### src/rtl/bike_pkg.sv
// Shared encodings and constants for the bicycle computer blocks.
package bike_pkg;

  // Serial divider control states.
  typedef enum logic [1:0] {
    D_IDLE,
    D_RUN,
    D_DONE
  } div_state_e;

  // Reed pulse generator states.
  typedef enum logic {
    STOP,
    RUN
  } pulse_state_e;

  // cm * 36 / (km/h) gives milliseconds per revolution.
  localparam int unsigned KMH_CM_FACTOR = 36;

  localparam int unsigned REV_WIDTH = 16;

endpackage

### src/rtl/serial_divider.sv
// Unsigned restoring divider, one quotient bit per cycle, start/busy/done handshake.
module serial_divider
  import bike_pkg::*;
#(
  parameter int unsigned DIV_WIDTH = 26
) (
  input  logic                 clock,
  input  logic                 reset,
  input  logic                 i_start,
  input  logic [DIV_WIDTH-1:0] i_dividend,
  input  logic [DIV_WIDTH-1:0] i_divisor,
  output logic                 o_busy,
  output logic                 o_done,
  output logic [DIV_WIDTH-1:0] o_quotient
);

  localparam int unsigned CntW = $clog2(DIV_WIDTH + 1);
  localparam logic [CntW-1:0] LastBit = CntW'(DIV_WIDTH - 1);

  div_state_e           r_state;
  div_state_e           w_state_next;
  logic [DIV_WIDTH-1:0] r_quo;
  logic [DIV_WIDTH-1:0] r_rem;
  logic [DIV_WIDTH-1:0] r_dvs;
  logic [CntW-1:0]      r_cnt;

  logic [DIV_WIDTH:0]   w_shift;
  logic [DIV_WIDTH:0]   w_diff;
  logic                 w_ge;

  // Partial remainder shifted left with the next dividend bit, then trial subtract.
  assign w_shift = {r_rem, r_quo[DIV_WIDTH-1]};
  assign w_diff  = w_shift - {1'b0, r_dvs};
  assign w_ge    = ~w_diff[DIV_WIDTH];

  assign o_busy     = (r_state != D_IDLE);
  assign o_done     = (r_state == D_DONE);
  assign o_quotient = r_quo;

  // Next-state decode for the divider control.
  always_comb begin
    w_state_next = r_state;
    unique case (r_state)
      D_IDLE: if (i_start) w_state_next = D_RUN;
      D_RUN:  if (r_cnt == LastBit) w_state_next = D_DONE;
      D_DONE: w_state_next = D_IDLE;
      default: w_state_next = D_IDLE;
    endcase
  end

  // State register and shift/subtract datapath.
  always_ff @(posedge clock) begin
    if (reset) begin
      r_state <= D_IDLE;
      r_quo   <= '0;
      r_rem   <= '0;
      r_dvs   <= '0;
      r_cnt   <= '0;
    end else begin
      r_state <= w_state_next;
      if (r_state == D_IDLE && i_start) begin
        r_quo <= i_dividend;
        r_rem <= '0;
        r_dvs <= i_divisor;
        r_cnt <= '0;
      end else if (r_state == D_RUN) begin
        r_quo <= {r_quo[DIV_WIDTH-2:0], w_ge};
        r_rem <= w_ge ? w_diff[DIV_WIDTH-1:0] : w_shift[DIV_WIDTH-1:0];
        r_cnt <= r_cnt + CntW'(1);
      end
    end
  end

endmodule

### src/rtl/wheel_emulator.sv
// Reed-sensor emulator: converts speed and circumference into a periodic reed pulse train.
module wheel_emulator
  import bike_pkg::*;
#(
  parameter int unsigned CLK_HZ    = 1000,
  parameter int unsigned DIV_WIDTH = 26,
  parameter int unsigned PULSE_LEN = 5
) (
  input  logic                 clock,
  input  logic                 reset,
  input  logic                 enable,
  input  logic                 load,
  input  logic [6:0]           speed_set,
  input  logic [7:0]           circ,
  output logic                 reed,
  output logic                 busy,
  output logic [DIV_WIDTH-1:0] period,
  output logic [REV_WIDTH-1:0] rev_count
);

  localparam int unsigned NumScale = KMH_CM_FACTOR * (CLK_HZ / 1000);
  localparam logic [DIV_WIDTH-1:0] MinPeriod = DIV_WIDTH'(2 * PULSE_LEN);
  localparam logic [DIV_WIDTH-1:0] PulseLen  = DIV_WIDTH'(PULSE_LEN);

  logic                 w_busy;
  logic                 w_done;
  logic                 w_start;
  logic [DIV_WIDTH-1:0] w_quotient;
  logic [DIV_WIDTH-1:0] w_dividend;
  logic [DIV_WIDTH-1:0] w_divisor;
  logic [DIV_WIDTH-1:0] w_p_commit;

  logic                 r_zero;
  logic                 r_pend_valid;
  logic [DIV_WIDTH-1:0] r_pend_p;
  pulse_state_e         r_state;
  logic [DIV_WIDTH-1:0] r_cnt;
  logic [DIV_WIDTH-1:0] r_period;
  logic [REV_WIDTH-1:0] r_rev;
  logic                 r_reed;

  pulse_state_e         w_state_next;
  logic [DIV_WIDTH-1:0] w_cnt_next;
  logic [DIV_WIDTH-1:0] w_period_next;
  logic [REV_WIDTH-1:0] w_rev_next;
  logic                 w_consume;
  logic                 w_pend_valid_next;
  logic [DIV_WIDTH-1:0] w_pend_p_next;

  assign w_start    = load & ~w_busy;
  assign w_dividend = DIV_WIDTH'(circ) * DIV_WIDTH'(NumScale);
  assign w_divisor  = DIV_WIDTH'(speed_set);

  serial_divider #(
    .DIV_WIDTH (DIV_WIDTH)
  ) u_div (
    .clock      (clock),
    .reset      (reset),
    .i_start    (w_start),
    .i_dividend (w_dividend),
    .i_divisor  (w_divisor),
    .o_busy     (w_busy),
    .o_done     (w_done),
    .o_quotient (w_quotient)
  );

  // Zero operands bypass the quotient (divide by zero would yield all ones); tiny periods clamp.
  always_comb begin
    w_p_commit = w_quotient;
    if (r_zero) begin
      w_p_commit = '0;
    end else if (w_quotient != '0 && w_quotient < MinPeriod) begin
      w_p_commit = MinPeriod;
    end
  end

  // Pulse FSM next state, counters and pending-period bookkeeping.
  always_comb begin
    w_state_next  = r_state;
    w_cnt_next    = r_cnt;
    w_period_next = r_period;
    w_rev_next    = r_rev;
    w_consume     = 1'b0;
    unique case (r_state)
      STOP: begin
        w_period_next = '0;
        w_cnt_next    = '0;
        if (r_pend_valid) begin
          w_consume = 1'b1;
          if (r_pend_p != '0) begin
            w_state_next  = RUN;
            w_period_next = r_pend_p;
          end
        end
      end
      RUN: begin
        if (enable) begin
          if (r_cnt == r_period - DIV_WIDTH'(1)) begin
            w_cnt_next = '0;
            w_rev_next = r_rev + REV_WIDTH'(1);
            // New periods only take effect on a revolution boundary.
            if (r_pend_valid) begin
              w_consume     = 1'b1;
              w_period_next = r_pend_p;
              if (r_pend_p == '0) w_state_next = STOP;
            end
          end else begin
            w_cnt_next = r_cnt + DIV_WIDTH'(1);
          end
        end
      end
      default: w_state_next = STOP;
    endcase

    // A fresh commit wins over consumption of the older value.
    w_pend_valid_next = r_pend_valid & ~w_consume;
    w_pend_p_next     = r_pend_p;
    if (w_done) begin
      w_pend_valid_next = 1'b1;
      w_pend_p_next     = w_p_commit;
    end
  end

  // Registers for operand flag, pending period, pulse FSM and reed output.
  always_ff @(posedge clock) begin
    if (reset) begin
      r_zero       <= 1'b0;
      r_pend_valid <= 1'b0;
      r_pend_p     <= '0;
      r_state      <= STOP;
      r_cnt        <= '0;
      r_period     <= '0;
      r_rev        <= '0;
      r_reed       <= 1'b0;
    end else begin
      if (w_start) r_zero <= (speed_set == 7'd0) || (circ == 8'd0);
      r_pend_valid <= w_pend_valid_next;
      r_pend_p     <= w_pend_p_next;
      r_state      <= w_state_next;
      r_cnt        <= w_cnt_next;
      r_period     <= w_period_next;
      r_rev        <= w_rev_next;
      r_reed       <= (r_state == RUN) && enable && (r_cnt < PulseLen);
    end
  end

  assign reed      = r_reed;
  assign busy      = w_busy;
  assign period    = r_period;
  assign rev_count = r_rev;

endmodule

### config.mk
export PLATFORM = ihp-sg13g2
export DESIGN_NAME = wheel_emulator
export DESIGN_NICKNAME = d
export VERILOG_FILES = /design/src/rtl/bike_pkg.sv /design/src/rtl/serial_divider.sv /design/src/rtl/wheel_emulator.sv
export SDC_FILE = /design/constraint.sdc
export NUM_CORES = 1
export LEC_CHECK = 0
export BUFFER_PORTS_ARGS = -buffer_cell sg13g2_buf_2
export CAP_MARGIN = 25
export CORE_MARGIN = 20
export CORE_UTILIZATION = 35
export CTS_CLUSTER_DIAMETER = 30
export CTS_CLUSTER_SIZE = 8
export DETAILED_ROUTE_END_ITERATION = 16
export PLACE_DENSITY = 0.48
export SYNTH_ARGS = -nofsm -noshare
export SYNTH_HDL_FRONTEND = slang
export SYNTH_SLANG_ARGS = --single-unit
export TNS_END_PERCENT = 20
### constraint.sdc
create_clock -name clock -period 4 [get_ports clock]
set_input_delay 0.2 -clock clock [delete_from_list [all_inputs] [get_ports clock]]
set_output_delay 0.2 -clock clock [all_outputs]
set_load 0.05 [all_outputs]
### ihp-sg13g2_excerpts/config.mk
# Excerpt of ihp-sg13g2/config.mk
# The design's config.mk overrides what is set with ?=.
export DONT_USE_CELLS += \
sg13g2_lgcp_1 \
sg13g2_sighold \
sg13g2_slgcp_1 \
sg13g2_dfrbp_2
export MIN_ROUTING_LAYER    ?= Metal2
export MAX_ROUTING_LAYER    ?= Metal5
### ihp-sg13g2_excerpts/tech.lef
# Excerpt of ihp-sg13g2/lef/sg13g2_tech.lef
LAYER Metal1
  TYPE ROUTING ;
  DIRECTION HORIZONTAL ;
  PITCH 0.42 ;
  WIDTH 0.16 ;
END Metal1
LAYER Metal2
  TYPE ROUTING ;
  DIRECTION VERTICAL ;
  PITCH 0.48 ;
  WIDTH 0.20 ;
END Metal2
LAYER Metal3
  TYPE ROUTING ;
  DIRECTION HORIZONTAL ;
  PITCH 0.42 ;
  WIDTH 0.20 ;
END Metal3
LAYER Metal4
  TYPE ROUTING ;
  DIRECTION VERTICAL ;
  PITCH 0.48 ;
  WIDTH 0.20 ;
END Metal4
LAYER Metal5
  TYPE ROUTING ;
  DIRECTION HORIZONTAL ;
  PITCH 0.42 ;
  WIDTH 0.20 ;
END Metal5
# Excerpt of ihp-sg13g2/lef/sg13g2_stdcell.lef
SITE CoreSite
  CLASS CORE ;
  SIZE 0.48 BY 3.78 ;
END CoreSite
### ihp-sg13g2_excerpts/setRC.tcl
# Excerpt of ihp-sg13g2/setRC.tcl
# kohm/um and pF/um, for estimates until the routed wires are extracted.
set_layer_rc -layer Metal2 -resistance 2.53519E-03 -capacitance 1.69121E-04
set_layer_rc -layer Metal3 -resistance 1.54329E-03 -capacitance 1.82832E-04
set_layer_rc -layer Metal4 -resistance 6.31424E-04 -capacitance 1.66454E-04
set_layer_rc -layer Metal5 -resistance 6.84051E-04 -capacitance 8.57431E-05
set_wire_rc -signal -resistance 2.07259E-03 -capacitance 1.73072E-04
set_wire_rc -clock -resistance 2.48603E-03 -capacitance 1.44812E-04
### ihp-sg13g2_excerpts/cells.lib
/* Parts of the Liberty data used for synthesis and timing (excerpt, values as in the source).
   Cells: for some kinds of gate, the type with the most total area after synthesis (run 1). It also
   covers part of the worst setup path after layout (run 1). Delay tables are given for some arcs of
   that path. Everything else is left out. */
/* ihp-sg13g2/lib/sg13g2_stdcell_typ_1p20V_25C.lib */
library (sg13g2_stdcell_typ_1p20V_25C) {
  delay_model : table_lookup;
  capacitive_load_unit (1,pf);
  leakage_power_unit : "1pW";
  time_unit : "1ns";
  voltage_unit : "1V";
  input_threshold_pct_fall : 50;
  input_threshold_pct_rise : 50;
  nom_temperature : 25;
  nom_voltage : 1.2;
  output_threshold_pct_fall : 50;
  output_threshold_pct_rise : 50;
  slew_lower_threshold_pct_fall : 20;
  slew_lower_threshold_pct_rise : 20;
  slew_upper_threshold_pct_fall : 80;
  slew_upper_threshold_pct_rise : 80;
  operating_conditions (sg13g2_stdcell_typ_1p20V_25C) {
    process : 1;
    temperature : 25;
    voltage : 1.2;
  }
  lu_table_template (TIMING_DELAY_7x7ds1) {
    variable_1 : input_net_transition;
    variable_2 : total_output_net_capacitance;
  }
  cell (sg13g2_a21oi_1) {
    area : 9.072;
    cell_leakage_power : 114.477;
    pin (Y) {
      direction : "output";
      function : "!((A1*A2)+B1)";
      max_capacitance : 0.3;
    }
    pin (A1) {
      direction : "input";
      capacitance : 0.00301392;
    }
    pin (A2) {
      direction : "input";
      capacitance : 0.00304949;
    }
    pin (B1) {
      direction : "input";
      capacitance : 0.00287829;
    }
  }
  cell (sg13g2_buf_1) {
    area : 7.2576;
    pin (X) {
      direction : "output";
      function : "A";
      max_capacitance : 0.3;
      timing () {
        related_pin : "A";
        timing_sense : positive_unate;
        timing_type : combinational;
        cell_fall (TIMING_DELAY_7x7ds1) {
          index_1 ("0.0186, 0.0966, 0.174, 0.3294, 0.6408, 1.263, 2.5074");
          index_2 ("0.001, 0.0234, 0.039, 0.0648, 0.108, 0.18, 0.3");
          values ( \
            "0.0526983, 0.107891, 0.142774, 0.200168, 0.296146, 0.455843, 0.722237", \
            "0.0854813, 0.142136, 0.177085, 0.234525, 0.330515, 0.491617, 0.756459", \
            "0.105421, 0.163464, 0.198522, 0.256115, 0.352066, 0.511884, 0.778005", \
            "0.132725, 0.194589, 0.229552, 0.287209, 0.383192, 0.54323, 0.809102", \
            "0.16867, 0.237272, 0.27227, 0.32979, 0.425438, 0.585066, 0.851331", \
            "0.212305, 0.292907, 0.329177, 0.387075, 0.482603, 0.641712, 0.908017", \
            "0.262584, 0.362418, 0.402889, 0.463657, 0.559591, 0.719389, 0.985341" \
          );
        }
      }
    }
    pin (A) {
      direction : "input";
      capacitance : 0.00226339;
    }
  }
  cell (sg13g2_dfrbpq_1) {
    area : 48.9888;
    cell_leakage_power : 510.516;
    pin (Q) {
      direction : "output";
      function : "IQ";
      max_capacitance : 0.3;
    }
    pin (CLK) {
      direction : "input";
      capacitance : 0.00276968;
    }
    pin (D) {
      direction : "input";
      capacitance : 0.00141962;
    }
    pin (RESET_B) {
      direction : "input";
      capacitance : 0.00508666;
    }
    ff (IQ,IQN) {
      clear : "RESET_B'";
      clocked_on : "CLK";
      next_state : "D";
    }
  }
  cell (sg13g2_nand2_1) {
    area : 7.2576;
    cell_leakage_power : 81.2456;
    pin (Y) {
      direction : "output";
      function : "!(A*B)";
      max_capacitance : 0.3;
    }
    pin (A) {
      direction : "input";
      capacitance : 0.00288593;
    }
    pin (B) {
      direction : "input";
      capacitance : 0.00297812;
    }
  }
  cell (sg13g2_o21ai_1) {
    area : 9.072;
    pin (Y) {
      direction : "output";
      function : "!((A1+A2)*B1)";
      max_capacitance : 0.3;
      timing () {
        related_pin : "A2";
        timing_sense : negative_unate;
        timing_type : combinational;
        cell_rise (TIMING_DELAY_7x7ds1) {
          index_1 ("0.0186, 0.0966, 0.174, 0.3294, 0.6408, 1.263, 2.5074");
          index_2 ("0.001, 0.0234, 0.039, 0.0648, 0.108, 0.18, 0.3");
          values ( \
            "0.0584838, 0.216364, 0.323736, 0.501108, 0.797254, 1.29094, 2.11355", \
            "0.0878974, 0.251992, 0.359716, 0.537206, 0.834034, 1.32767, 2.1505", \
            "0.108542, 0.286795, 0.394957, 0.572486, 0.869307, 1.3633, 2.186", \
            "0.138326, 0.351492, 0.466028, 0.646014, 0.942668, 1.43697, 2.25916", \
            "0.182284, 0.454787, 0.590403, 0.787454, 1.09313, 1.58775, 2.4096", \
            "0.246029, 0.602823, 0.773941, 1.01491, 1.36082, 1.8818, 2.7062", \
            "0.341258, 0.812032, 1.03885, 1.34698, 1.78162, 2.39048, 3.28783" \
          );
        }
      }
    }
    pin (A1) {
      direction : "input";
      capacitance : 0.00337155;
    }
    pin (A2) {
      direction : "input";
      capacitance : 0.0033406;
    }
    pin (B1) {
      direction : "input";
      capacitance : 0.00320963;
    }
  }
  cell (sg13g2_or4_1) {
    area : 14.5152;
    pin (X) {
      direction : "output";
      function : "(A+B+C+D)";
      max_capacitance : 0.3;
      timing () {
        related_pin : "B";
        timing_sense : positive_unate;
        timing_type : combinational;
        cell_fall (TIMING_DELAY_7x7ds1) {
          index_1 ("0.0186, 0.0966, 0.174, 0.3294, 0.6408, 1.263, 2.5074");
          index_2 ("0.001, 0.0234, 0.039, 0.0648, 0.108, 0.18, 0.3");
          values ( \
            "0.181325, 0.268258, 0.309495, 0.371542, 0.469797, 0.630878, 0.897487", \
            "0.207851, 0.294941, 0.336359, 0.39829, 0.496781, 0.65741, 0.924235", \
            "0.227657, 0.315357, 0.35701, 0.419156, 0.517663, 0.678368, 0.945088", \
            "0.258387, 0.349032, 0.391333, 0.45422, 0.553224, 0.714335, 0.981001", \
            "0.302247, 0.398725, 0.442148, 0.507058, 0.606433, 0.768389, 1.03559", \
            "0.357029, 0.466293, 0.512459, 0.57855, 0.680087, 0.842298, 1.10993", \
            "0.432133, 0.563084, 0.615348, 0.686853, 0.790873, 0.955316, 1.22272" \
          );
        }
      }
    }
    pin (A) {
      direction : "input";
      capacitance : 0.00258785;
    }
    pin (B) {
      direction : "input";
      capacitance : 0.00249715;
    }
    pin (C) {
      direction : "input";
      capacitance : 0.00246439;
    }
    pin (D) {
      direction : "input";
      capacitance : 0.00238229;
    }
  }
  cell (sg13g2_xnor2_1) {
    area : 14.5152;
    cell_leakage_power : 194.767;
    pin (Y) {
      direction : "output";
      function : "!(A^B)";
      max_capacitance : 0.3;
    }
    pin (A) {
      direction : "input";
      capacitance : 0.00562179;
    }
    pin (B) {
      direction : "input";
      capacitance : 0.00508831;
    }
  }
}
# ---- Word level (Yosys, flattened, before mapping)
# Cells that the tools add are included.
dict set report totals {
  register_bits 164
  out_inout_bits 44
  elab_cells 83
}
dict set report op_classes {
  add_sub_neg 5
  multipliers 1
  n_lt_le_gt_ge 2
  n_eq_ne 9
  mux 29
  bitwise_logic 6
  reduce_logical 17
}
# cell n
set op_table {}
lappend op_table {{2-to-1 mux 26 bit} 10}
lappend op_table {{case mux 26 bit (2 select lines)} 2}
lappend op_table {{nonzero test 26 bit} 2}
lappend op_table {{2-to-1 mux 14 bit} 2}
lappend op_table {{subtractor 27 x 7 -> 27 bit} 1}
lappend op_table {{adder 26 x 1 -> 26 bit, second input constant} 1}
lappend op_table {{equality test 26 bit} 1}
lappend op_table {{zero test 26 bit} 1}
lappend op_table {{< comparator 26 x 3 -> 1 bit, second input constant} 1}
lappend op_table {{< comparator 26 x 4 -> 1 bit, second input constant} 1}
lappend op_table {{subtractor 26 x 1 -> 26 bit, second input constant} 1}
lappend op_table {{adder 16 x 1 -> 16 bit, second input constant} 1}
lappend op_table {{multiplier 8 x 4 -> 12 bit, second input constant} 1}
lappend op_table {{2-to-1 mux 1 bit} 10}
lappend op_table {{zero test 8 bit} 1}
lappend op_table {{zero test 7 bit} 1}
lappend op_table {{inequality test 2 x 1 -> 1 bit, second input constant} 3}
lappend op_table {{AND reduction 3 bit} 2}
lappend op_table {{adder 5 x 1 -> 5 bit, second input constant} 1}
lappend op_table {{equality test 5 bit, second input constant} 1}
lappend op_table {{logical AND 1 bit} 4}
lappend op_table {{2-to-1 mux 2 bit} 2}
lappend op_table {{inequality test 2 bit, second input constant} 2}
lappend op_table {{NOT 1 bit} 4}
lappend op_table {{other kinds (10)} 13}

# ---- Longest topological paths before layout
# Gate-level depths: netlist (run 1).
dict set report logic_depth {
  ltp_word 8
  ltp_mapped 15
}

# ---- By module
# From an unflattened synthesis (run 1), not the netlist that was laid out.
dict set report unflattened {
  hier_cells 1339
  hier_area_um2 20034.3
}
# mod n_inst cells_each area_each_um2
set by_module_without_submodules {}
lappend by_module_without_submodules {wheel_emulator 1 677 10518.8}
lappend by_module_without_submodules {serial_divider 1 662 9515.5}

# ---- Least setup slack after synthesis (run 1)
# OpenSTA, ideal clock, no wires.
dict set report synth_path {
  kind {reg2reg}
  from {register r_period[0], in the netlist period[0]}
  to {register r_period[10], in the netlist period[10]}
  setup_time_ns 0.126
  arrival_time_ns 2.049
  required_time_ns 3.874
  slack_ns 1.825
  path_stages_with_launch 15
  path_buffers 5
  period_less_slack_ns 2.175
  cell_sequence {dfrbpq_1 > or4_1 > buf_4 > nor4_2 > buf_8 > nand4_1 > a21o_1 > a221oi_1 > and3_1 > buf_8 > nand3_1 > a21o_1 > buf_8 > buf_16 > o21ai_1}
}
dict set report synth_via {
  elab_chain_len 4
}
# element line
set synth_rtl {}
lappend synth_rtl {{from (decl)} wheel_emulator.sv:38} ;# logic [DIV_WIDTH-1:0] r_period;
lappend synth_rtl {{from (signal assigned)} wheel_emulator.sv:141} ;# r_period <= w_period_next;
lappend synth_rtl {{subtractor 26 x 1 -> 26 bit} wheel_emulator.sv:98} ;# if (r_cnt == r_period - DIV_WIDTH'(1)) begin
lappend synth_rtl {{equality test 26 bit} wheel_emulator.sv:98}
lappend synth_rtl {{inequality test 2 x 1 -> 1 bit (no source line)} --}
lappend synth_rtl {{AND reduction 3 bit (no source line)} --}
# No other way between the ends.
# A chain may end at the register's enable or synchronous reset.

# ---- Worst setup path after layout (run 1)
dict set report layout_path {
  from {register r_period[1], in the netlist period[1]}
  to {register r_period[23], in the netlist period[23]}
}
# Same word-level chain as after synthesis.

# ---- Cells and area after synthesis (run 1), for the excerpt's cell types
# lib_cell n total_area_um2
set synth_cell_usage {}
lappend synth_cell_usage {dfrbpq_1 164 8034.2}
lappend synth_cell_usage {nand2_1 141 1023.3}
lappend synth_cell_usage {a21oi_1 107 970.7}
lappend synth_cell_usage {xnor2_1 57 827.4}
lappend synth_cell_usage {o21ai_1 75 680.4}
lappend synth_cell_usage {buf_1 74 537.1}
lappend synth_cell_usage {or4_1 10 145.2}
lappend synth_cell_usage {{other types (30)} 471 4891.1}
lappend synth_cell_usage {{all cells} 1099 17109.2}

# ---- Worst setup path after layout (run 1), arc by arc
# Loads are pin plus wire capacitance. Wire resistance can move a delay away from a plain table lookup.
dict set report layout_path_start {
  kind {reg2reg}
  launch_clock_arrival_ns 0.3698
}
# lib_cell pins edges wire_delay_in_ns in_slew_ns fanout load_cap_pF cell_delay_ns
set layout_path_arcs {}
lappend layout_path_arcs {dfrbpq_1 {CLK to Q} {rise to fall} 0.0000 0.0250 5 0.0227 0.2104}
lappend layout_path_arcs {or4_1 {B to X} {fall to fall} 0.0002 0.0767 5 0.0272 0.2980}
lappend layout_path_arcs {nor4_2 {B to Y} {fall to rise} 0.0004 0.1149 3 0.0152 0.2214}
lappend layout_path_arcs {buf_1 {A to X} {rise to rise} 0.0002 0.1836 8 0.0349 0.2047}
lappend layout_path_arcs {nand4_1 {B to Y} {rise to fall} 0.0004 0.1484 2 0.0065 0.1565}
lappend layout_path_arcs {a21o_1 {B1 to X} {fall to fall} 0.0000 0.1289 1 0.0036 0.1399}
lappend layout_path_arcs {a221oi_1 {B1 to Y} {fall to rise} 0.0000 0.0306 2 0.0076 0.1587}
lappend layout_path_arcs {and3_1 {B to X} {rise to rise} 0.0000 0.1602 6 0.0411 0.2751}
lappend layout_path_arcs {nand3_1 {B to Y} {rise to fall} 0.0016 0.1759 5 0.0222 0.2469}
lappend layout_path_arcs {a21o_1 {A2 to X} {fall to fall} 0.0004 0.2148 6 0.0252 0.2333}
lappend layout_path_arcs {buf_1 {A to X} {fall to fall} 0.0003 0.0914 6 0.0253 0.1440}
lappend layout_path_arcs {buf_1 {A to X} {fall to fall} 0.0003 0.0848 5 0.0207 0.1300}
lappend layout_path_arcs {buf_1 {A to X} {fall to fall} 0.0003 0.0729 8 0.0380 0.1641}
lappend layout_path_arcs {o21ai_1 {A2 to Y} {fall to rise} 0.0005 0.1229 1 0.0026 0.1068}
dict set report layout_capture {
  arrival_time_ns 3.0641
  required_time_ns 4.2366
  slack_ns 1.1725
}

==> results of run 1 <==
per-layer routing:
metal / wire, µm / up-vias
Metal5: 0 / -
Metal4: 484 / 0
Metal3: 14400 / 55
Metal2: 16600 / 3425
Metal1: - / 4204
flip-flops by register name, summed over array words and instances (netlist names):
signal and flops:
r_pend_valid 1, u_div.r_cnt 5, u_div.r_rem 26, u_div.r_state 2, u_div.r_dvs 7, r_zero 1
r_state 1, r_cnt 26, u_div.o_quotient 26, period 26, rev_count 16, reed 1
r_pend_p 26
synth_stat cells:
cell / number
nor4_2: 5
xor2_1: 33
nor3_2: 1
and2_1: 9
buf_16: 2
and2_2: 1
nand2_2: 1
buf_2: 6
a21o_1: 9
nand4_1: 20
dfrbpq_1: 164
or4_1: 10
xnor2_1: 57
a21oi_1: 107
nand2_1: 141
nor2b_1: 19
inv_1: 54
nand2b_1: 23
or2_1: 15
nand3_1: 25
and3_1: 7
a221oi_1: 14
buf_4: 10
or3_1: 17
o21ai_1: 75
mux2_1: 8
or3_2: 1
tiehi: 1
nor2_1: 75
buf_1: 74
a22oi_1: 15
and4_1: 3
buf_8: 4
nand3b_1: 27
nor3_1: 32
or2_2: 1
nor4_1: 33
power groups by stage:
stage	Clock, W	Sequential, W	Combinational [W]
final	0.00174	0.00229	0.000289
after global routing	0.00185	0.00230	0.000328
after CTS	0.00178	0.00229	0.000291
after detailed placement	0	0.00231	0.000285
after global placement	0	0.00231	0.000284
after floorplan	0	0.00230	0.000237
stage by stage:
stage	utilization [%]	total power (W)	hold slack, ps	setup WS [ps]
2_1_floorplan	-	0.00254	279	1830
3_3_place_gp	38.7	0.00260	298	1260
3_5_place_dp	38.7	0.00260	300	1160
4_1_cts	42.1	0.00436	11.0	1130
5_1_grt	42.1	0.00447	16.9	900
6_report	42.1	0.00432	48.5	1170
path summary, 6_finish.rpt:
path / endpoint / slack, ps / depth (start not counted) / from
max: period[23] / 1170 / 13 / period[1]
min: r_cnt[0] / 50 / 3 / enable
max reg2reg: period[23] / 1170 / 13 / period[1]
min reg2reg: r_pend_p[17] / 300 / 2 / r_pend_p[17]
worst register-to-register path, delay by kind of cell (launching register included):
kind,cells,stage delay [ps]
AOI/OAI and AO/OA,4,640
buffers and inverters,4,630
DFF,1,210
and+or+nand+nor,5,1210
area by class of cell:
cell class / count / area (µm²) / share of cell area [%]
clock buffers: 49 / 1500 / 7.51
repair buffers: 132 / 1130 / 5.66
flip-flops and latches: 164 / 8030 / 40.1
tie cells: 164 / 1190 / 5.94
multi-input cells: 784 / 7850 / 39.2
inverters: 54 / 294 / 1.47
clock inverters: 4 / 21.8 / 0.109
cells by family after synthesis:
logic type / synth area share, %
simple gates: 25.0
other cells: 0.0424
mux: 0.848
buf+inv: 7.11
flops: 47.0
xor+xnor: 7.64
compound gates: 12.5
what timing repair did:
item,in CTS,in global routing
setup endpoints to repair,0,0
endpoints found under the hold margin,7,0
hold buffers,7,0
==> metrics.sh, run 1 <==
STATUS='finished with violations'
VIOLATED_CHECKS='fanout limit'
CTS_SETUP_BUFFERS=0
YOSYS_REGISTER_BITS=164
FINAL_ANTENNA_NET_COUNT=0
TAPCELL.INSERTED=0
VIA_COUNT=7684
CLOCK_TREE.HTREE_LEVEL_COUNT=5
TIMING.CRITICAL_PATH.MAX_DELAY_FAMILY='simple AND/OR/NAND/NOR gates'
FINISH.CELL_COUNT_WITHOUT_FILLERS=1351
DIE_FOOTPRINT_MM2=0.0682
NUMPLACEDINSTANCES=1291
SHARE_SEQ_OF_TOTAL_POWER_PCT=53.0
TIMING.CRITICAL_PATH.SLOWEST_CELL_DELAY_PS=300
COMB_POWER_SHARE_PCT=6.7
TOP_FANOUT_VALUE_ON_THE_CRITICAL_PATH=8
TOP_USAGE_LAYER='Metal2'
HPWL_AFTER_DPL_MM=24.0
POWER-PER-CELL-AREA_mW_PER_MM2=216
PERIOD_NEEDED_PS=2830
SYNTHDOMINANTAREACELLTYPE='dfrbpq_1'
POWER_SWITCHING_W=0.000751
WORST_CASE_CLOCK_BUFFER_DEPTH=3
ANTENNA-DIODE-COUNT=0
TIMING.FINAL.SETUP_VIOLATIONS=0
TOTALWIRELENGTH_MM=31.5
SYNTH_AREA_MM2=0.0171
POSTLAYOUTCELLAREA_MM2=0.0200
TIMING.FINAL.CRIT_SHARE_PCT=70.7
PLACE_CONGESTION=0.492
VIASPERCELL=5.69
FIN_SKEW_PS=6.00
PLACED_AREA_MM2=0.0184
GRT_USE_METAL4_PCT=0
CTS_TREE='built'
SLEW_HEADROOM_PCT=83.8
LEAKAGE_nW=1790
DATA_ARRIVAL_TIME_OF_THE_WORST_PATH_PS=3060
SYN_AREA_PER_CELL_UM2=15.6
TIMING_WORST_SETUP_PATH_TYPE='reg2reg'
INTERNAL_POWER_W=0.00357
SETUP.WORST_PATH.START_CLASS='flip-flop'
GLOBAL_ROUTE_WIRE_LENGTH_BEFORE_REPAIR_MM=50.2
ANTENNA_FOUND_INITIAL=0
PATH_CELLS='or4_1, nor4_2, buf_1, nand4_1, a21o_1, a221oi_1, and3_1, nand3_1, a21o_1, buf_1, buf_1, buf_1, o21ai_1'
DRV.MAX_CAP_VIOLATION_COUNT=0
CORE.ROWCOUNT=57
FLOORPLAN.DIE.HEIGHT_UM=261
CRIT_PATH_FREQUENT_CELL='buf_1'
FIRST_GLOBAL_VIAS=7844
CTS_REPAIR_RESIZE_COUNT=0
WORST_PIN_SLEW_PS=406
STARTING_DENSITY_OF_THE_CORE_PCT=36.0
POWER_SWITCHING_SHARE_PCT=17.4
MAX_FANOUT_VIOLATION_COUNT=1
SYNTH.YOSYS.SEQ_AREA_SHARE_PCT=47.0
LAYOUT-DRIVE-GT1-SHARE_PCT=8.96
CHIPWIDTH_UM=261
GRTUSAGEMETAL3_PCT=10.3
TIMING_MAX_TRANSITION_VIOLATIONS_FINAL=0
WORST_SETUP_HOLD_PATH_CLK_SLEW_PS=30
AREA_GROW_SYN2LAYOUT_PCT=17.1
CORE_MM2=0.0476
CLOCK_LATENCY_LATE_SINK_PS=370
SYN_INST=1099
HOLD_VIOL=0
HOLD_PATH_CLASS='in2reg'
NUMPORTBUFFERS=62
FILLER_CELL_COUNT=3020
USE_METAL2_PCT=14.8
MAX-VDD-IR-DROP_V=0.00374
YOSYS.AREA.TOP_TYPE_SHARE_PCT=47.0
FMAX_GHz=0.354
GRT_START_MAX_NET_PINS=17
MOSTFREQUENTLAYOUTCELLS='dfrbpq_1, tiehi, nand2_1'
SLOWEST_STAGE='or4_1'
WL_PER_CELL_UM=23.3
GRT_REMAINING_OVERFLOW=0
CLOCK-ROOT-BUFFER='buf_8'
YOSYS_WARNINGS=1
BOUNDARYPINS=63
GRTUSAGETOTAL_PCT=6.15
DRC=0
DRTITER0DRC=223
CRIT_BUF_INV=4
POWER.SHARE.CLOCK_PCT=40.3
SETUP_TNS_PS=0
DR.PASS1.ITERS=6
CRIT_REQUIRED_PS=4240
CLOCK_BUFFER_COUNT_FROM_CTS=49
YOSYS.CELL_TYPES.COUNT=37
TRITONCTS_NUM_SINKS=164
GRT_SETUP_UNREPAIRED='no'
YS_TOP_CELLS_BY_AREA='dfrbpq_1, nand2_1, a21oi_1, xnor2_1, o21ai_1'
CP_CAPTURE_TYPE='flip-flop'
NNETSFINAL=1368
(Power assumes the default switching activity.)
==> run 2: changes to the inputs <==
PLACE_DENSITY = 0.5   (was 0.48)
clock period = 2.52 ns   (was 4 ns; I/O delays follow)
==> metrics.sh, run 2 (synthesis gave the netlist of run 1 again) <==
TIMING.FINAL.SETUP_VIOLATIONS=0
CLOCK_TREE.HTREE_LEVEL_COUNT=5
FLOORPLAN.DIE.HEIGHT_UM=261
GRTUSAGETOTAL_PCT=6.25
REPORT.POWER.TOTAL_W=0.00688
WORST_CASE_CLOCK_BUFFER_DEPTH=3
MAX_FANOUT_VIOLATION_COUNT=1
NNETSFINAL=1384
DIE_FOOTPRINT_MM2=0.0682
MOSTFREQUENTLAYOUTCELLS='dfrbpq_1, tiehi, nand2_1'
HOLD_PATH_CLASS='in2reg'
HPWL_AFTER_DPL_MM=24.2
LAYOUT-DRIVE-GT1-SHARE_PCT=9.00
DATA_ARRIVAL_TIME_OF_THE_WORST_PATH_PS=2570
HOLD_VIOL=0
TIMING.CRITICAL_PATH.SLOWEST_CELL_DELAY_PS=270
GRT_REMAINING_OVERFLOW=0
ROUTED-WL-METAL3_MM=14.5
WL_PER_CELL_UM=23.3
DRC=0
WORST_PIN_SLEW_PS=413
NUMPORTBUFFERS=62
DR.PASS1.ITERS=4
SETUP.WORST_PATH.START_CLASS='flip-flop'
CP_CAPTURE_TYPE='flip-flop'
SLOWEST_STAGE='or4_1'
CLOCK_LATENCY_LATE_SINK_PS=370
POWER-PER-CELL-AREA_mW_PER_MM2=341
ANTENNA_FOUND_INITIAL=0
METAL4_LENGTH_UM=273
STARTING_DENSITY_OF_THE_CORE_PCT=36.0
SETUP_TNS_PS=0
DRV.MAX_CAP_VIOLATION_COUNT=0
FILLER_CELL_COUNT=2979
TOTALWIRELENGTH_MM=31.8
TIMING_WORST_SETUP_PATH_TYPE='reg2reg'
FIN_HOLD_WS_PS=36.7
CTS_TREE='built'
TAPCELL.INSERTED=0
FMAX_GHz=0.429
CORE_MM2=0.0476
GLOBAL_ROUTE_WIRE_LENGTH_BEFORE_REPAIR_MM=51.1
PERIOD_NEEDED_PS=2330
FIRST_GLOBAL_VIAS=8031
DRTITER0DRC=288
CLOCK_BUFFER_COUNT_FROM_CTS=49
PATH_CELLS='or3_2, nor4_2, buf_1, xor2_1, a221oi_1, or4_1, nor3_2, nand4_1, buf_1, buf_1, or3_1, a21oi_1'
STATUS='finished with violations'
AREA_GROW_SYN2LAYOUT_PCT=17.9
MAX-VDD-IR-DROP_V=0.00450
GRT_SETUP_UNREPAIRED='yes'
CRIT_REQUIRED_PS=2760
BOUNDARYPINS=63
CHIPWIDTH_UM=261
CRIT_PATH_FREQUENT_CELL='buf_1'
CLOCK-ROOT-BUFFER='buf_8'
TRITONCTS_NUM_SINKS=164
LEAKAGE_nW=1790
GRT_START_MAX_NET_PINS=17
FINALCOREUTILIZATION_PCT=42.4
ANTENNA-DIODE-COUNT=0
TIMING_MAX_TRANSITION_VIOLATIONS_FINAL=0
WORST_SETUP_HOLD_PATH_CLK_SLEW_PS=30
TOP_FANOUT_VALUE_ON_THE_CRITICAL_PATH=8
PLACE_CONGESTION=0.488
TIMING.FINAL.CRIT_SHARE_PCT=92.4
WIRELENGTH_METAL2_MM=17.0
SLEW_HEADROOM_PCT=83.5
VIASPERCELL=5.67
VIOLATED_CHECKS='fanout limit'
CORE.ROWCOUNT=57
FIN_SKEW_PS=8.49
VIA_COUNT=7757
FINAL_ANTENNA_NET_COUNT=0
==> run 2: changes by cell type in the layout (fill, tap and decap cells not counted), sizes merged <==
| cell | delta |
|---|---|
| buf | +13 |
| dlygate4sd3 | +3 |
==> run 2: what timing repair did <==
item                                    in CTS  in global routing
hold endpoints to repair                    10                  0
endpoints found under the setup margin       0                 36
setup buffers                                0                  3
hold buffers                                10                  0
gates resized for setup                      0                  1
==> run 2: area by class of cell <==
| class | count | area (µm²) | share of cell area [%] |
|---|---|---|---|
| clock inverters | 4 | 21.8 | 0.108 |
| tie cells | 164 | 1190 | 5.90 |
| clock buffers | 49 | 1500 | 7.46 |
| multi-input cells | 784 | 7850 | 38.9 |
| inverters | 54 | 294 | 1.46 |
| repair buffers | 148 | 1280 | 6.34 |
| flip-flops and latches | 164 | 8030 | 39.8 |
==> run 2: through the flow <==
stage               instance area [µm²]  setup slack (ps)  instances
floorplan                         18300               345       1262
global placement                  18500               163       1301
detailed placement                18500              94.3       1301
CTS                               20200              73.3       1364
global route                      20200             -19.2       1367
finish                            20200               191       1367
==> run 2: layer usage <==
layer	share of wire (%)	track usage [%]
Metal4	0.86	0
Metal2	54	15.2
Metal5	0	0
Metal3	46	10.3
==> run 2: power breakdown <==
part,switching [W],internal [W]
clock network,0.000879,0.00189
logic,0.000277,0.000188
registers,0.0000446,0.00360
total,0.00120,0.00567
==> run 2: worst max-delay path: cells and delay by family, from the launching register on <==
family	cells	cell delay (ps)
buffers and inverters	3	440
AOI/OAI and AO/OA	2	190
DFF	1	220
xor gates and xnor gates	1	100
and+or+nand+nor	6	1230
==> run 2: final timing paths <==
path                start  depth (start not counted)  slack (ps)             endpoint
min               circ[0]                          3          40  u_div.o_quotient[2]
max reg2reg     period[6]                         12         190        rev_count[15]
max             period[6]                         12         190        rev_count[15]
min reg2reg  r_pend_p[16]                          2         300         r_pend_p[16]
==> run 3: changes to the inputs <==
PLACE_DENSITY = 0.49   (was 0.5)
SYNTH_HIERARCHICAL = 1   (was default)
==> metrics.sh, run 3 <==
FIRST_GLOBAL_VIAS=9914
LEADING_CELL_TYPE_IN_THE_LAYOUT_FILL_AND_TAPS_EXCLUDED='tiehi'
LAYOUT-DRIVE-GT1-SHARE_PCT=8.34
DRTITER0DRC=411
POWER.SHARE.CLOCK_PCT=36.1
MAX-VDD-IR-DROP_V=0.0105
POWER_SWITCHING_W=0.00158
VIOLATED_CHECKS='fanout limit'
GRTUSAGETOTAL_PCT=6.80
SYNTH_AREA_MM2=0.0200
LEAKAGE_nW=2090
SETUP.WORST_PATH.START_CLASS='flip-flop'
TOP_FANOUT_VALUE_ON_THE_CRITICAL_PATH=8
WL_PER_CELL_UM=23.3
TIMING_WORST_SETUP_PATH_TYPE='reg2reg'
DRV.MAX_CAP_VIOLATION_COUNT=0
FINISH.CELL_COUNT_WITHOUT_FILLERS=1703
FIN_HOLD_WS_PS=39.0
TAPCELL.INSERTED=0
BOUNDARYPINS=63
VIASPERCELL=5.60
CTS_TREE='built'
SYN_INST=1339
SETUP_TNS_PS=0
GLOBAL_ROUTE_WIRE_LENGTH_BEFORE_REPAIR_MM=63.4
PERIOD_NEEDED_PS=2360
SYN_AREA_PER_CELL_UM2=15.0
PLACE_WORST_SETUP_SLACK_PS=101
YOSYSMOSTFREQUENTCELL='dfrbpq_1'
GRT_REMAINING_OVERFLOW=0
VIA_COUNT=9539
TIMING_MAX_TRANSITION_VIOLATIONS_FINAL=0
GRTUSAGEMETAL3_PCT=12.0
TIMING.FINAL.SETUP_VIOLATIONS=0
CORE_MM2=0.0560
POSTSYNTH.TOPFLOPCELL='dfrbpq_1'
FINALCOREUTILIZATION_PCT=42.7
HOLD_VIOL=0
SYNTHDOMINANTAREACELLTYPE='dfrbpq_1'
ANTENNA_FOUND_INITIAL=0
TIMING.FINAL.CRIT_SHARE_PCT=93.5
ANTENNA-DIODE-COUNT=0
YOSYS_REGISTER_BITS=183
WORST_PIN_SLEW_PS=482
GRT_SETUP_UNREPAIRED='yes'
STATUS='finished with violations'
MOSTFREQUENTLAYOUTCELLS='tiehi, dfrbpq_1, nand2_1'
FINAL_ANTENNA_NET_COUNT=0
TRITONCTS_NUM_SINKS=183
YOSYS.AREA.TOP_TYPE_SHARE_PCT=44.7
CORE.ROWCOUNT=62
FIN_SKEW_PS=14.8
CHIPWIDTH_UM=279
TOTALWIRELENGTH_MM=39.6
CP_CAPTURE_TYPE='flip-flop'
COMB_POWER_SHARE_PCT=11.6
HOLD_PATH_CLASS='in2reg'
DRC=0
WORST_CASE_CLOCK_BUFFER_DEPTH=3
NNETSFINAL=1715
DATA_ARRIVAL_TIME_OF_THE_WORST_PATH_PS=2610
YOSYS.CELL_TYPES.COUNT=37
STARTING_DENSITY_OF_THE_CORE_PCT=35.8
TOP_USAGE_LAYER='Metal2'
NUMPORTBUFFERS=62
CLOCK_LATENCY_LATE_SINK_PS=380
POWER-PER-CELL-AREA_mW_PER_MM2=331
CLOCK_TREE.HTREE_LEVEL_COUNT=5
CRIT_REQUIRED_PS=2770
SHARE_SEQ_OF_TOTAL_POWER_PCT=52.4
CLOCK_BUFFER_COUNT_FROM_CTS=49
AREA_GROW_SYN2LAYOUT_PCT=19.4
MOST_FREQUENT_CELLS_AFTER_SYNTHESIS='dfrbpq_1, nand2_1, nor2_1'
DR.PASS1.ITERS=4
WORST_SETUP_HOLD_PATH_CLK_SLEW_PS=30
FMAX_GHz=0.424
POWER_SWITCHING_SHARE_PCT=20.0
POSTLAYOUTSETUPSLACKWORST_PS=163
GRT_USE_METAL4_PCT=0
YS_TOP_CELLS_BY_AREA='dfrbpq_1, nand2_1, nor2_1, a21oi_1, xnor2_1'
DIE_FOOTPRINT_MM2=0.0780
MAX_FANOUT_VIOLATION_COUNT=1
FLOORPLAN.DIE.HEIGHT_UM=279
HPWL_AFTER_DPL_MM=30.6
SLEW_HEADROOM_PCT=80.8
SYNTH.YOSYS.SEQ_AREA_SHARE_PCT=44.7
GRT_START_MAX_NET_PINS=17
CLOCK-ROOT-BUFFER='buf_8'
PLACE_CONGESTION=0.485
INTERNAL_POWER_W=0.00632
NUMPLACEDINSTANCES=1626
USE_METAL2_PCT=15.5
YOSYS_WARNINGS=4
==> run 3: what timing repair did <==
| item | in CTS | in global routing |
|---|---|---|
| setup endpoints to repair | 0 | 26 |
| gates resized for setup | 0 | 9 |
| setup buffers | 0 | 6 |
| hold buffers | 13 | 0 |
| hold endpoints to repair | 12 | 0 |
==> run 3: path summary, 6_finish.rpt <==
| path | from | to | slack (ps) | cells past startpoint |
|---|---|---|---|---|
| setup / recovery | u_div/r_dvs[1] | u_div/r_rem[2] | 160 | 17 |
| hold / removal | load | r_zero | 40 | 3 |
| setup reg to reg | u_div/r_dvs[1] | u_div/r_rem[2] | 160 | 17 |
| hold reg to reg | u_div/r_dvs[8] | u_div/r_dvs[8] | 300 | 2 |
==> run 3: metal layers <==
metal / vias up / part of all wire (%) / routed length, µm
Metal1: 5244 / - / -
Metal2: 4184 / 51 / 20200
Metal5: - / 0 / 0
Metal4: 0 / 1.1 / 437
Metal3: 111 / 48 / 19000
==> run 3: critical path, stage by stage (launching register included) <==
cell and delay, ps:
dfrbpq_2 190, nand2b_1 100, a221oi_1 200, buf_1 130, inv_1 50, a221oi_1 180, o21ai_1 180, nand4_1 90
nand3_1 140, a21oi_2 110, nor3_1 80, nor3_2 150, xnor2_1 130, buf_2 110, buf_8 80, buf_4 100
or4_1 80, and4_1 140
==> run 3: cell type report <==
| cell class | instances | area, µm² |
|---|---|---|
| Inverter | 74 | 403 |
| Fill cell | 3565 | 32100 |
| Timing Repair Buffer | 192 | 1680 |
| Multi-Input combinational cell | 980 | 9740 |
| Tie cell | 216 | 1570 |
| Sequential cell | 183 | 8970 |
| Clock buffer | 49 | 1500 |
| Clock inverter | 9 | 49.0 |
==> run 3: per-stage QoR <==
step	power (W)	instance area, µm²
finish	0.00790	23900
detailed placement	0.00504	22100
global placement	0.00504	22100
CTS	0.00794	23800
global route	0.00823	23900
floorplan	0.00479	21600
==> run 3: power by group through the flow <==
stage                     clock network, W  logic (W)  registers [W]
after floorplan                          0   0.000648        0.00414
after global placement                   0   0.000860        0.00418
after detailed placement                 0   0.000866        0.00418
after CTS                          0.00291   0.000884        0.00414
after global routing               0.00304    0.00103        0.00415
final                              0.00285   0.000913        0.00414
==> run 3: kinds of logic (layout without fill, tap and decap cells) <==
logic type,after synthesis,in the layout,synth area share [%]
compound gates,252,252,12.3
xor+xnor,100,100,7.25
buf+inv,173,324,6.53
flops,183,183,44.7
mux,14,14,1.27
other cells,3,216,0.109
simple gates,614,614,27.8
